### config.mk
export PLATFORM = asap7
export DESIGN_NAME = cba_region_unpacker_flat
export DESIGN_NICKNAME = d
export VERILOG_FILES = /design/src/rtl/cba_region_unpacker_pkg.sv /design/src/rtl/cba_region_unpacker_if.sv /design/src/rtl/cba_region_unpacker_fifo.sv /design/src/rtl/cba_region_unpacker.sv /design/src/flat_wrapper.sv
export SDC_FILE = /design/constraint.sdc
export NUM_CORES = 1
export LEC_CHECK = 0
export ABC_AREA = 1
export BUFFER_PORTS_ARGS = -buffer_cell BUFx2_ASAP7_75t_R
export CORE_MARGIN = 1.2
export CORE_UTILIZATION = 65
export CORNER = WC
export CTS_CLUSTER_DIAMETER = 15
export DETAILED_ROUTE_END_ITERATION = 6
export GPL_ROUTABILITY_DRIVEN = 0
export GPL_TIMING_DRIVEN = 0
export PLACE_DENSITY_LB_ADDON = 0.12
export SYNTH_ARGS = -nofsm -noshare
export SYNTH_HDL_FRONTEND = slang
export SYNTH_SLANG_ARGS = --single-unit
### constraint.sdc
# times in ps, capacitances in fF
create_clock -name Clk -period 7640 [get_ports Clk]
set_input_delay 2292 -clock Clk [delete_from_list [all_inputs] [get_ports Clk]]
set_output_delay 2292 -clock Clk [all_outputs]
set_load 10 [all_outputs]
### src/rtl/cba_region_unpacker_pkg.sv
// Shared constants, lookup tables and the pure region-unpack function for the CBA end-of-column unpacker.
// The unpack function works on maximum-size vectors so one definition serves every parameter set.
package cba_region_unpacker_pkg;

    localparam logic [3:0] TOT_EMPTY   = 4'hF;
    localparam logic [3:0] TOT_MISSING = 4'hE;

    localparam int NPIX_MAX  = 64;
    localparam int SLOTS_MAX = 64;
    localparam int TB_MAX    = 8;

    // Readout order of the 16 pixels of a 4x4 region; identity for the current sensor.
    localparam int PIX_ORDER [16] = '{0, 1, 2, 3, 4, 5, 6, 7, 8, 9, 10, 11, 12, 13, 14, 15};
    localparam int REGION_MAP [16] = '{6, 4, 2, 0, 7, 5, 3, 1, 14, 12, 10, 8, 15, 13, 11, 9};

    typedef logic [TB_MAX-1:0]      code_t;
    typedef code_t [NPIX_MAX-1:0]   codes_t;

    function automatic int out_id_w(input int row_bits, input int rows);
        return row_bits + $clog2(rows);
    endfunction

    function automatic int word_w(input int rows, input int pix_per_row, input int tot_bits, input int slots);
        return slots * tot_bits + rows * pix_per_row;
    endfunction

    function automatic int pix_pos(input int i, input int npix);
        if (npix == 16 && i < 16) return PIX_ORDER[i];
        return i;
    endfunction

    // Hit pixels consume packed slots in ascending pixel order; excess hits are marked missing.
    function automatic codes_t unpack_region(input logic [NPIX_MAX-1:0]        hits,
                                             input logic [SLOTS_MAX*TB_MAX-1:0] slots,
                                             input int                          npix,
                                             input int                          nslots,
                                             input int                          tot_bits);
        codes_t c;
        code_t  empty_c;
        int     k;
        c       = '0;
        k       = 0;
        empty_c = TB_MAX'((1 << tot_bits) - 1);
        for (int i = 0; i < NPIX_MAX; i++) begin
            if (i < npix) begin
                if (hits[i]) begin
                    if (k < nslots) c[pix_pos(i, npix)] = slots[k*tot_bits +: TB_MAX] & empty_c;
                    else            c[pix_pos(i, npix)] = TB_MAX'(TOT_MISSING) & empty_c;
                    k++;
                end else begin
                    c[pix_pos(i, npix)] = empty_c;
                end
            end
        end
        return c;
    endfunction

endpackage

### src/rtl/cba_region_unpacker_if.sv
// Column-readout input bus and per-row output bus of the region unpacker.
// master drives input words and downstream ready; slave is the unpacker itself.
interface cba_region_unpacker_if
    import cba_region_unpacker_pkg::*;
#(
    parameter int ROW_BITS    = 8,
    parameter int ROWS        = 4,
    parameter int PIX_PER_ROW = 4,
    parameter int TOT_BITS    = 4,
    parameter int TOT_SLOTS   = 8
);
    localparam int DATA_W = word_w(ROWS, PIX_PER_ROW, TOT_BITS, TOT_SLOTS);
    localparam int ID_W   = out_id_w(ROW_BITS, ROWS);
    localparam int ROW_W  = PIX_PER_ROW * TOT_BITS;

    logic [ROW_BITS-1:0] RowIdIn;
    logic                DataValidIn;
    logic [DATA_W-1:0]   DataIn;
    logic                InReady;
    logic [ID_W-1:0]     RowIdOut;
    logic                DataValidOut;
    logic                DataReadyOut;
    logic [ROW_W-1:0]    DataOut;
    logic                Busy;
    logic [15:0]         OverflowCnt;

    modport master (
        output RowIdIn, DataValidIn, DataIn, DataReadyOut,
        input  InReady, RowIdOut, DataValidOut, DataOut, Busy, OverflowCnt
    );

    modport slave (
        input  RowIdIn, DataValidIn, DataIn, DataReadyOut,
        output InReady, RowIdOut, DataValidOut, DataOut, Busy, OverflowCnt
    );

endinterface

### src/rtl/cba_region_unpacker_fifo.sv
// Word FIFO with registered full/empty flags; head is read combinationally, write-to-read latency 1 cycle.
// Writes while full are dropped and counted (saturating); a pop frees its slot only from the next cycle.
module cba_region_unpacker_fifo #(
    parameter int DEPTH = 16,
    parameter int WIDTH = 8
) (
    input  logic             Clk,
    input  logic             Reset,
    input  logic             wr_vld,
    input  logic [WIDTH-1:0] wr_dat,
    output logic             full,
    input  logic             rd,
    output logic [WIDTH-1:0] rd_dat,
    output logic             empty,
    output logic [15:0]      ovf_cnt
);
    localparam int DB = $clog2(DEPTH);

    logic [WIDTH-1:0] mem [DEPTH];
    logic [DB:0]      wr_ptr, rd_ptr, wr_nxt, rd_nxt;
    logic             push, pop;

    assign push   = wr_vld && !full;
    assign pop    = rd && !empty;
    assign wr_nxt = wr_ptr + (DB+1)'(push);
    assign rd_nxt = rd_ptr + (DB+1)'(pop);
    assign rd_dat = mem[rd_ptr[DB-1:0]];

    always_ff @(posedge Clk) begin
        if (push) mem[wr_ptr[DB-1:0]] <= wr_dat;
    end

    always_ff @(posedge Clk) begin
        if (Reset) begin
            wr_ptr  <= '0;
            rd_ptr  <= '0;
            full    <= 1'b0;
            empty   <= 1'b1;
            ovf_cnt <= '0;
        end else begin
            wr_ptr <= wr_nxt;
            rd_ptr <= rd_nxt;
            empty  <= (wr_nxt == rd_nxt);
            // Extra pointer MSB distinguishes full from empty when the index bits match.
            full   <= (wr_nxt[DB] != rd_nxt[DB]) && (wr_nxt[DB-1:0] == rd_nxt[DB-1:0]);
            if (wr_vld && full && ovf_cnt != 16'hFFFF) ovf_cnt <= ovf_cnt + 16'd1;
        end
    end

endmodule

### src/rtl/cba_region_unpacker.sv
// Expands buffered compressed region words into per-row ToT words, one row per cycle, skipping empty rows.
// Rows are presented combinationally from the FIFO head; a stalled row holds until DataReadyOut.
module cba_region_unpacker
    import cba_region_unpacker_pkg::*;
#(
    parameter int DEPTH       = 16,
    parameter int ROW_BITS    = 8,
    parameter int ROWS        = 4,
    parameter int PIX_PER_ROW = 4,
    parameter int TOT_BITS    = 4,
    parameter int TOT_SLOTS   = 8,
    parameter int MAP_MODE    = 0
) (
    input  logic                  Clk,
    input  logic                  Reset,
    cba_region_unpacker_if.slave  bus
);
    localparam int NPIX   = ROWS * PIX_PER_ROW;
    localparam int SLOT_W = TOT_SLOTS * TOT_BITS;
    localparam int DATA_W = word_w(ROWS, PIX_PER_ROW, TOT_BITS, TOT_SLOTS);
    localparam int RB     = $clog2(ROWS);
    localparam int ROW_W  = PIX_PER_ROW * TOT_BITS;
    localparam int ID_W   = out_id_w(ROW_BITS, ROWS);
    localparam int FIFO_W = ROW_BITS + DATA_W;

    typedef enum logic {IDLE, SCAN} state_t;

    logic                        fifo_full, fifo_empty, fifo_pop;
    logic [FIFO_W-1:0]           head;
    logic [15:0]                 ovf_cnt;
    logic [ROW_BITS-1:0]         head_id;
    logic [NPIX-1:0]             head_hits;
    logic [SLOT_W-1:0]           head_slots;
    codes_t                      codes;
    logic [ROWS-1:0][ROW_W-1:0]  row_data;
    logic [ROWS-1:0]             row_ne;
    logic [RB-1:0]               rptr, sel;
    logic                        found, last, row_vld;
    logic [ID_W-1:0]             mapped_id;
    state_t                      state;
    logic                        unused_codes;

    cba_region_unpacker_fifo #(.DEPTH(DEPTH), .WIDTH(FIFO_W)) u_fifo (
        .Clk     (Clk),
        .Reset   (Reset),
        .wr_vld  (bus.DataValidIn),
        .wr_dat  ({bus.RowIdIn, bus.DataIn}),
        .full    (fifo_full),
        .rd      (fifo_pop),
        .rd_dat  (head),
        .empty   (fifo_empty),
        .ovf_cnt (ovf_cnt)
    );

    assign head_id    = head[FIFO_W-1 -: ROW_BITS];
    assign head_hits  = head[SLOT_W +: NPIX];
    assign head_slots = head[0 +: SLOT_W];

    assign codes = unpack_region(NPIX_MAX'(head_hits), (SLOTS_MAX*TB_MAX)'(head_slots),
                                 NPIX, TOT_SLOTS, TOT_BITS);
    assign unused_codes = ^codes;

    always_comb begin
        row_data = '0;
        row_ne   = '0;
        for (int r = 0; r < ROWS; r++) begin
            for (int c = 0; c < PIX_PER_ROW; c++) begin
                row_data[r][c*TOT_BITS +: TOT_BITS] = codes[r*PIX_PER_ROW + c][TOT_BITS-1:0];
            end
            row_ne[r] = (row_data[r] != {ROW_W{1'b1}});
        end
    end

    // Lowest non-empty row at or after the row pointer, and whether it is the word's final one.
    always_comb begin
        found = 1'b0;
        last  = 1'b1;
        sel   = '0;
        for (int i = 0; i < ROWS; i++) begin
            if (row_ne[i] && i >= int'(rptr)) begin
                if (!found) begin
                    found = 1'b1;
                    sel   = RB'(i);
                end else begin
                    last = 1'b0;
                end
            end
        end
    end

    // The registered empty flag is the IDLE/SCAN state; only the row pointer needs its own register.
    assign state    = fifo_empty ? IDLE : SCAN;
    assign row_vld  = (state == SCAN) && found;
    assign fifo_pop = (state == SCAN) && (!found || (bus.DataReadyOut && last));

    always_ff @(posedge Clk) begin
        if (Reset) begin
            rptr <= '0;
        end else if (fifo_pop) begin
            rptr <= '0;
        end else if (row_vld && bus.DataReadyOut) begin
            rptr <= sel + RB'(1);
        end
    end

    if (MAP_MODE == 1) begin : g_map_interleave
        logic [3:0] map_idx;
        assign map_idx   = {head_id[1:0], sel};
        assign mapped_id = {head_id[ROW_BITS-1:2], 4'(REGION_MAP[map_idx])};
    end else begin : g_map_linear
        assign mapped_id = {head_id, sel};
    end

    assign bus.DataValidOut = row_vld;
    assign bus.RowIdOut     = row_vld ? mapped_id : '0;
    assign bus.DataOut      = row_vld ? row_data[sel] : '0;
    assign bus.InReady      = !fifo_full;
    assign bus.Busy         = !fifo_empty || row_vld;
    assign bus.OverflowCnt  = ovf_cnt;

endmodule

### src/flat_wrapper.sv
// flat-port wrapper written by rule: the top's interface ports become plain ports
module cba_region_unpacker_flat import cba_region_unpacker_pkg::*;
#(
    parameter int DEPTH       = 16,
    parameter int ROW_BITS    = 8,
    parameter int ROWS        = 4,
    parameter int PIX_PER_ROW = 4,
    parameter int TOT_BITS    = 4,
    parameter int TOT_SLOTS   = 8,
    parameter int MAP_MODE    = 0
)
  (Clk, Reset, bus_RowIdIn, bus_DataValidIn, bus_DataIn, bus_DataReadyOut, bus_InReady, bus_RowIdOut, bus_DataValidOut, bus_DataOut, bus_Busy, bus_OverflowCnt);
  cba_region_unpacker_if #(.ROW_BITS(ROW_BITS), .ROWS(ROWS), .PIX_PER_ROW(PIX_PER_ROW), .TOT_BITS(TOT_BITS), .TOT_SLOTS(TOT_SLOTS)) bus_i ();
  input  logic Clk;
  input  logic Reset;
  input wire logic [$bits(bus_i.RowIdIn)-1:0] bus_RowIdIn;
  input wire logic [$bits(bus_i.DataValidIn)-1:0] bus_DataValidIn;
  input wire logic [$bits(bus_i.DataIn)-1:0] bus_DataIn;
  input wire logic [$bits(bus_i.DataReadyOut)-1:0] bus_DataReadyOut;
  output wire logic [$bits(bus_i.InReady)-1:0] bus_InReady;
  output wire logic [$bits(bus_i.RowIdOut)-1:0] bus_RowIdOut;
  output wire logic [$bits(bus_i.DataValidOut)-1:0] bus_DataValidOut;
  output wire logic [$bits(bus_i.DataOut)-1:0] bus_DataOut;
  output wire logic [$bits(bus_i.Busy)-1:0] bus_Busy;
  output wire logic [$bits(bus_i.OverflowCnt)-1:0] bus_OverflowCnt;
  assign bus_i.RowIdIn = bus_RowIdIn;
  assign bus_i.DataValidIn = bus_DataValidIn;
  assign bus_i.DataIn = bus_DataIn;
  assign bus_i.DataReadyOut = bus_DataReadyOut;
  assign bus_InReady = bus_i.InReady;
  assign bus_RowIdOut = bus_i.RowIdOut;
  assign bus_DataValidOut = bus_i.DataValidOut;
  assign bus_DataOut = bus_i.DataOut;
  assign bus_Busy = bus_i.Busy;
  assign bus_OverflowCnt = bus_i.OverflowCnt;
  cba_region_unpacker #(.DEPTH(DEPTH), .ROW_BITS(ROW_BITS), .ROWS(ROWS), .PIX_PER_ROW(PIX_PER_ROW), .TOT_BITS(TOT_BITS), .TOT_SLOTS(TOT_SLOTS), .MAP_MODE(MAP_MODE)) u_core (.Clk(Clk), .Reset(Reset), .bus(bus_i));
endmodule
==> results of run 1 <==
[power groups by stage]
stage | logic [mW] | registers, mW | clock network [mW]
6_report | 0.228 | 0.160 | 0.0839
4_1_cts | 0.224 | 0.160 | 0.0828
3_3_place_gp | 0.221 | 0.163 | 0
3_5_place_dp | 0.223 | 0.163 | 0
5_1_grt | 0.235 | 0.160 | 0.0860
2_1_floorplan | 0.195 | 0.162 | 0
[cell usage after synthesis (all sizes together), types with 27 or more instances]
library cell  instances
OR3                  89
OAI21               155
NOR2               1099
DFFHQN              926
AND2                 74
NAND3                32
AND3                107
INV                 173
OA21                 80
NAND2               188
BUF                 519
OA211                27
AO21               1965
AOI21               311
[layout make-up]
| cell class | count | share of cell area (%) |
|---|---|---|
| plain buffers | 519 | 5.19 |
| clock buffers | 82 | 2.71 |
| clock inverters | 9 | 0.111 |
| inverters | 173 | 1.04 |
| flip-flops and latches | 926 | 36.0 |
| well taps | 306 | 1.19 |
| multi-input cells | 4227 | 52.7 |
| repair buffers | 103 | 1.00 |
[sequential cells by signal, summed over array words and instances (netlist names)]
signal,flops
u_core.u_fifo.rd_ptr,5
u_core.u_fifo.mem,896
u_core.u_fifo.full,1
u_core.rptr,2
u_core.u_fifo.empty,1
u_core.u_fifo.ovf_cnt,16
u_core.u_fifo.wr_ptr,5
[stage by stage]
step / setup WS (ps) / hold WS, ps / power [mW] / instance area [µm²]
after CTS: 2120 / 90.1 / 0.466 / 750
final: 2025 / 89.7 / 0.471 / 750
after floorplan: 2883 / 83.1 / 0.357 / 712
after global placement: 2317 / 85.6 / 0.384 / 729
after global routing: 1981 / 95.8 / 0.481 / 750
after detailed placement: 2295 / 90.1 / 0.386 / 729
[critical path, delay by kind of cell, from the launching register on]
| kind | cells | cell delay [ps] |
|---|---|---|
| buffers and inverters | 25 | 1498 |
| and+or+nand+nor | 15 | 701 |
| AOI/OAI and AO/OA | 9 | 401 |
| adders and majority gates | 2 | 330 |
| DFF | 1 | 112 |
| xor gates and xnor gates | 1 | 72 |
[final timing paths]
| check | startpoint | end | slack [ps] | cells past startpoint |
|---|---|---|---|---|
| max | u_core.u_fifo.rd_ptr[0]$_SDFF_PP0_ | bus_RowIdOut[3] | 2025 | 52 |
| min | u_core.u_fifo.ovf_cnt[13]$_SDFFE_PP0P_ | u_core.u_fifo.ovf_cnt[13]$_SDFFE_PP0P_ | 90 | 1 |
| max reg2reg | u_core.u_fifo.rd_ptr[0]$_SDFF_PP0_ | u_core.u_fifo.empty$_SDFF_PP1_ | 4524 | 53 |
| min reg2reg | u_core.u_fifo.ovf_cnt[13]$_SDFFE_PP0P_ | u_core.u_fifo.ovf_cnt[13]$_SDFFE_PP0P_ | 90 | 1 |
[routing by layer]
| metal | GRT usage [%] | up-vias | wire [µm] |
|---|---|---|---|
| M2 | 44.3 | 30953 | 6630 |
| M6 | 0 | 4 | 15 |
| M1 | - | 20168 | - |
| M3 | 42.9 | 5894 | 11000 |
| M5 | 5.31 | 26 | 959 |
| M4 | 7.48 | 707 | 3940 |
| M7 | 0.0219 | - | 3 |
[kinds of logic (layout without fill, tap and decap cells)]
kind of cell / Yosys count / after routing / synth area share [%]
AOI/OAI and AO/OA: 2599 / 2599 / 34.6
DFF: 926 / 926 / 37.9
adders and majority gates: 2 / 2 / 0.0573
and+or+nand+nor: 1616 / 1616 / 20.7
xor gates and xnor gates: 10 / 10 / 0.225
buffers and inverters: 692 / 886 / 6.56
==> summary.txt, run 1 <==
STA
  • Clock skew: approximately 19 ps
  • Max-slew violations: 0
  • Rel. slew slack: between 30 and 40%
  • Setup violations, final: 0
  • Setup TNS: 0 ps
  • RSZ-0062 raised after global routing: no
  • Min Tclk post-route: 5615 ps
  • Tightest Pin Transition: between 200 and 250 ps
  • Final worst path period share: between 70% and 80%
  • Max Clk Rate: about 180 MHz
  • Final hold vios: 0

Critical path
  • CP max FO: 10
  • Worst path max stage delay: between 150 and 200 ps
  • CP Launch Type: flop
  • Critical path arrival: between 3000 and 4000 ps
  • CP endpoint kind: primary output
  • Crit path max-delay cell type: FAx1
  • Worst path most repeated cell: BUFx2
  • CP required: roughly 5300 ps
  • CP Class: flop to primary output

Global route
  • Largest net degree at the start of global routing: 25
  • Gr usage total: between 20% and 30%
  • Grt total ovfl: 0
  • First-pass GRT wire length: around 31,000 µm
  • Number of global-route vias before repair: between 40,000 and 50,000

Die
  • Number of cell rows: ~120
  • Core area: roughly 1100 µm²
  • # IOs: about 110
  • Initial Util: roughly 65%
  • Die span in y: between 30 and 40 µm
  • Die ar.: 1260 µm²
  • Die W: around 36 µm

Clocking
  • CTS tree: done
  • CTS resizes: 0
  • Clock transition at path regs: approximately 26 ps
  • Clock sink count: 926
  • Clock latency on the worst-skew pair: about 160 ps
  • Max Buffers Root-to-Sink: 3
  • Num CTS Buffers: 50
  • CTS root buf: BUFx8
  • Setup bufs post-CTS: 0
  • CTS Hold Bufs: 0
  • H-tree depth: 2

Route
  • Remaining antenna violation count: 0
  • Routed WL: roughly 23,000 µm
  • Drt wl/cell: approximately 3.6 µm
  • TritonRoute pass-1 iters: 4
  • Via/cell ratio: roughly 9
  • Via count: around 58,000
  • DRC viols: 0
  • Initial drt markers: 1,392

Power
  • P_int: ~0.28 mW
  • Power share of the sequential group: about a third
  • Clk pwr share: about 18%
  • Peak VDD IR: around 0.37 mV
  • PwrDens: around 630 nW/µm²
  • Switching Power: about 0.18 mW
  • Logic gate share of total power: 48.3%
  • Sw frac: about two fifths
  • Pleak: between 9000 and 10,000 nW

Synthesis
  • Top-area cell type share of the netlist area: 37.9%
  • Seq/Total Area, Yosys: a little under two fifths
  • Synth warnings: 1
  • Average size of a mapped cell: around 0.12 µm²
  • Yosys reg bits: roughly 900
  • Cell Area, Synth: between 700 and 800 µm²
  • Syn Inst Count: ~5,800
  • Post-synthesis cell type count: 43
  • Prevailing post-synth register cell: DFFHQNx1
  • Post-synthesis async set-or-reset flop share: 0%
  • Mapped Nets: slightly below 6,000
  • Area contributors post-synth: DFFHQNx1, AO21x1, NOR2x1, AOI21x1, BUFx2
  • Area leader, netlist: DFFHQNx1

Layout
  • Share of layout cells above drive strength 1: ~16%
  • Post-layout nets: between 6,000 and 7,000
  • Area occupied by multi-input gates: 395 µm²
  • Fin util: roughly 69%
  • Sequential cell area: 270 µm²
  • Filler cells: around 6,100
  • Final non-filler cell total: approximately 6,300
  • Most frequent cells in the layout: AO21x1, NOR2x1, DFFHQNx1
  • Commonest non-fill, non-tap cell in the layout: AO21x1
  • Area Growth Syn to Fin: 5.27%
  • Ant diodes: 0

Placement
  • Dpl cells: around 6,300
  • HPWL after DPL: roughly 16,000 µm
  • I/O Buffers: slightly above 100

Run status
  • Status: finished clean

Run
  • Max cap viols: 0

Min path
  • HP Class: flop to flop
Power figures use the tool's default switching activity.
==> run 2: changes to the inputs <==
- CORE_UTILIZATION: 65 -> 63
- clock period: 7640 -> 5430 ps (I/O delays scaled with it)
==> summary.txt, run 2 (synthesis gave the netlist of run 1 again) <==
Run status
  • Status: finished clean

Clocking
  • CTS resizes: 0
  • Clock sink count: between 900 and 1,000
  • H-tree depth: 2
  • Num CTS Buffers: 51
  • Max Buffers Root-to-Sink: 3
  • CTS root buf: BUFx8
  • CTS tree: done
  • Setup bufs post-CTS: 0
  • Clock latency on the worst-skew pair: between 150 and 200 ps
  • CTS Hold Bufs: 0
  • Clock transition at path regs: 26 ps

Layout
  • Share of layout cells above drive strength 1: between 15 and 20%
  • Max FFs per register: around 900
  • Area occupied by multi-input gates: about 400 µm²
  • Post-layout nets: around 6,100
  • Ant diodes: 0
  • Most frequent cells in the layout: AO21x1, NOR2x1, DFFHQNx1
  • Commonest non-fill, non-tap cell in the layout: AO21x1
  • Filler cells: a little over 6,000
  • Sequential cell area: 270 µm²
  • Area Growth Syn to Fin: 5.51%

Critical path
  • Worst setup path endpoint: bus_RowIdOut[2]
  • CP Launch Type: flop
  • CP Launch Point: u_core.u_fifo.rd_ptr[0]$_SDFF_PP0_
  • CP max FO: 10
  • Crit path max-delay cell type: FAx1
  • CP required: 3801 ps
  • Worst path most repeated cell: BUFx2
  • Capture point of the worst reg-to-reg path: u_core.u_fifo.empty$_SDFF_PP1_
  • Reg2reg setup slack: ~2400 ps
  • FF-to-FF Start: u_core.u_fifo.rd_ptr[0]$_SDFF_PP0_
  • Reg2reg path depth: 54
  • Critical path arrival: ~3300 ps
  • Worst path max stage delay: 158 ps
  • CP Class: flop to primary output
  • CP endpoint kind: primary output

Die
  • Number of cell rows: approximately 120
  • Die span in y: between 30 and 40 µm
  • Initial Util: 64.0%
  • Die ar.: between 1000 and 1500 µm²
  • Die W: approximately 36 µm
  • # IOs: around 110
  • Core area: between 1000 and 1500 µm²

Route
  • Remaining antenna violation count: 0
  • Via/cell ratio: slightly above 9
  • M3 wire len: approximately 11,000 µm
  • M4 wire length: between 3000 and 4000 µm
  • DRC viols: 0
  • TritonRoute pass-1 iters: 4
  • Via count: between 50,000 and 60,000
  • Drt wl/cell: approximately 3.5 µm
  • Routed WL: approximately 22,000 µm
  • Initial drt markers: approximately 1,500
  • M2 wire length: 6640 µm

Global route
  • Grt total ovfl: 0
  • First-pass GRT wire length: about 31,000 µm
  • Gr usage total: about a fifth
  • Largest net degree at the start of global routing: 25
  • Number of global-route vias before repair: 48,828

STA
  • Final hold vios: 0
  • Tightest Pin Transition: 200 ps
  • Min Tclk post-route: ~4900 ps
  • Hold_ws: about 87 ps
  • RSZ-0062 raised after global routing: no
  • Max-slew violations: 0
  • Rel. slew slack: approximately 37%
  • Setup TNS: 0 ps
  • Clock skew: 21.2 ps
  • Final worst path period share: between 90 and 100%
  • Max Clk Rate: 204 MHz
  • Setup violations, final: 0

Power
  • Pleak: between 9000 and 10,000 nW
  • Peak VDD IR: just under 0.5 mV
  • PwrDens: ~880 nW/µm²

Run
  • Max cap viols: 0

Placement
  • HPWL after DPL: approximately 16,000 µm
  • I/O Buffers: 103

Min path
  • HP Class: flop to flop
run 2: worst min-delay path by stage:
stage | from | end | cells after the start
2_1_floorplan | u_core.u_fifo.ovf_cnt[13]$_SDFFE_PP0P_ | u_core.u_fifo.ovf_cnt[13]$_SDFFE_PP0P_ | 1
3_3_place_gp | u_core.u_fifo.ovf_cnt[13]$_SDFFE_PP0P_ | u_core.u_fifo.ovf_cnt[13]$_SDFFE_PP0P_ | 1
3_5_place_dp | u_core.u_fifo.ovf_cnt[13]$_SDFFE_PP0P_ | u_core.u_fifo.ovf_cnt[13]$_SDFFE_PP0P_ | 1
4_1_cts | u_core.u_fifo.ovf_cnt[13]$_SDFFE_PP0P_ | u_core.u_fifo.ovf_cnt[13]$_SDFFE_PP0P_ | 1
5_1_grt | u_core.u_fifo.ovf_cnt[13]$_SDFFE_PP0P_ | u_core.u_fifo.ovf_cnt[13]$_SDFFE_PP0P_ | 1
6_report | u_core.u_fifo.ovf_cnt[13]$_SDFFE_PP0P_ | u_core.u_fifo.ovf_cnt[13]$_SDFFE_PP0P_ | 1
run 2: routing by layer:
| metal | GRT usage [%] | share of wire (%) | up-vias |
|---|---|---|---|
| M7 | 0 | 0.0044 | - |
| M6 | 0.104 | 0.11 | 2 |
| M5 | 5.83 | 4.8 | 21 |
| M4 | 7.39 | 17 | 677 |
| M3 | 41.1 | 48 | 5590 |
| M2 | 42.8 | 30 | 31003 |
| M1 | - | - | 20165 |
run 2: metrics by stage:
step | power [mW] | utilization (%) | setup slack (ps) | cell area, µm² | cells
floorplan | 0.498 | - | 1336 | 712 | 5845
global placement | 0.536 | 65.4 | 778 | 729 | 6256
detailed placement | 0.539 | 65.4 | 755 | 729 | 6256
CTS | 0.657 | 67.5 | 584 | 751 | 6344
global route | 0.678 | 67.5 | 451 | 751 | 6344
finish | 0.664 | 67.5 | 529 | 751 | 6344
run 2: critical path, delay by kind of cell (launching register included):
family                     cells  cell delay [ps]
AOI/OAI and AO/OA              9              396
xor gates and xnor gates       1               70
adders and majority gates      2              308
buffers and inverters         25             1488
DFF                            1              105
and+or+nand+nor               15              700
run 2: layout make-up:
class                           instances  share of cell area, %
Clock inverter                          8                  0.177
Multi-Input combinational cell       4227                   52.6
Inverter                              173                   1.04
Buffer                                519                   5.17
Clock buffer                           80                   2.85
Timing Repair Buffer                  103                  0.999
Sequential cell                       926                   35.9
Tap cell                              308                   1.20
run 2: report_power, final:
| part | switching, mW | internal [mW] |
|---|---|---|
| Combinational | 0.180 | 0.132 |
| Sequential | 0.0181 | 0.202 |
| Clock | 0.0570 | 0.0660 |
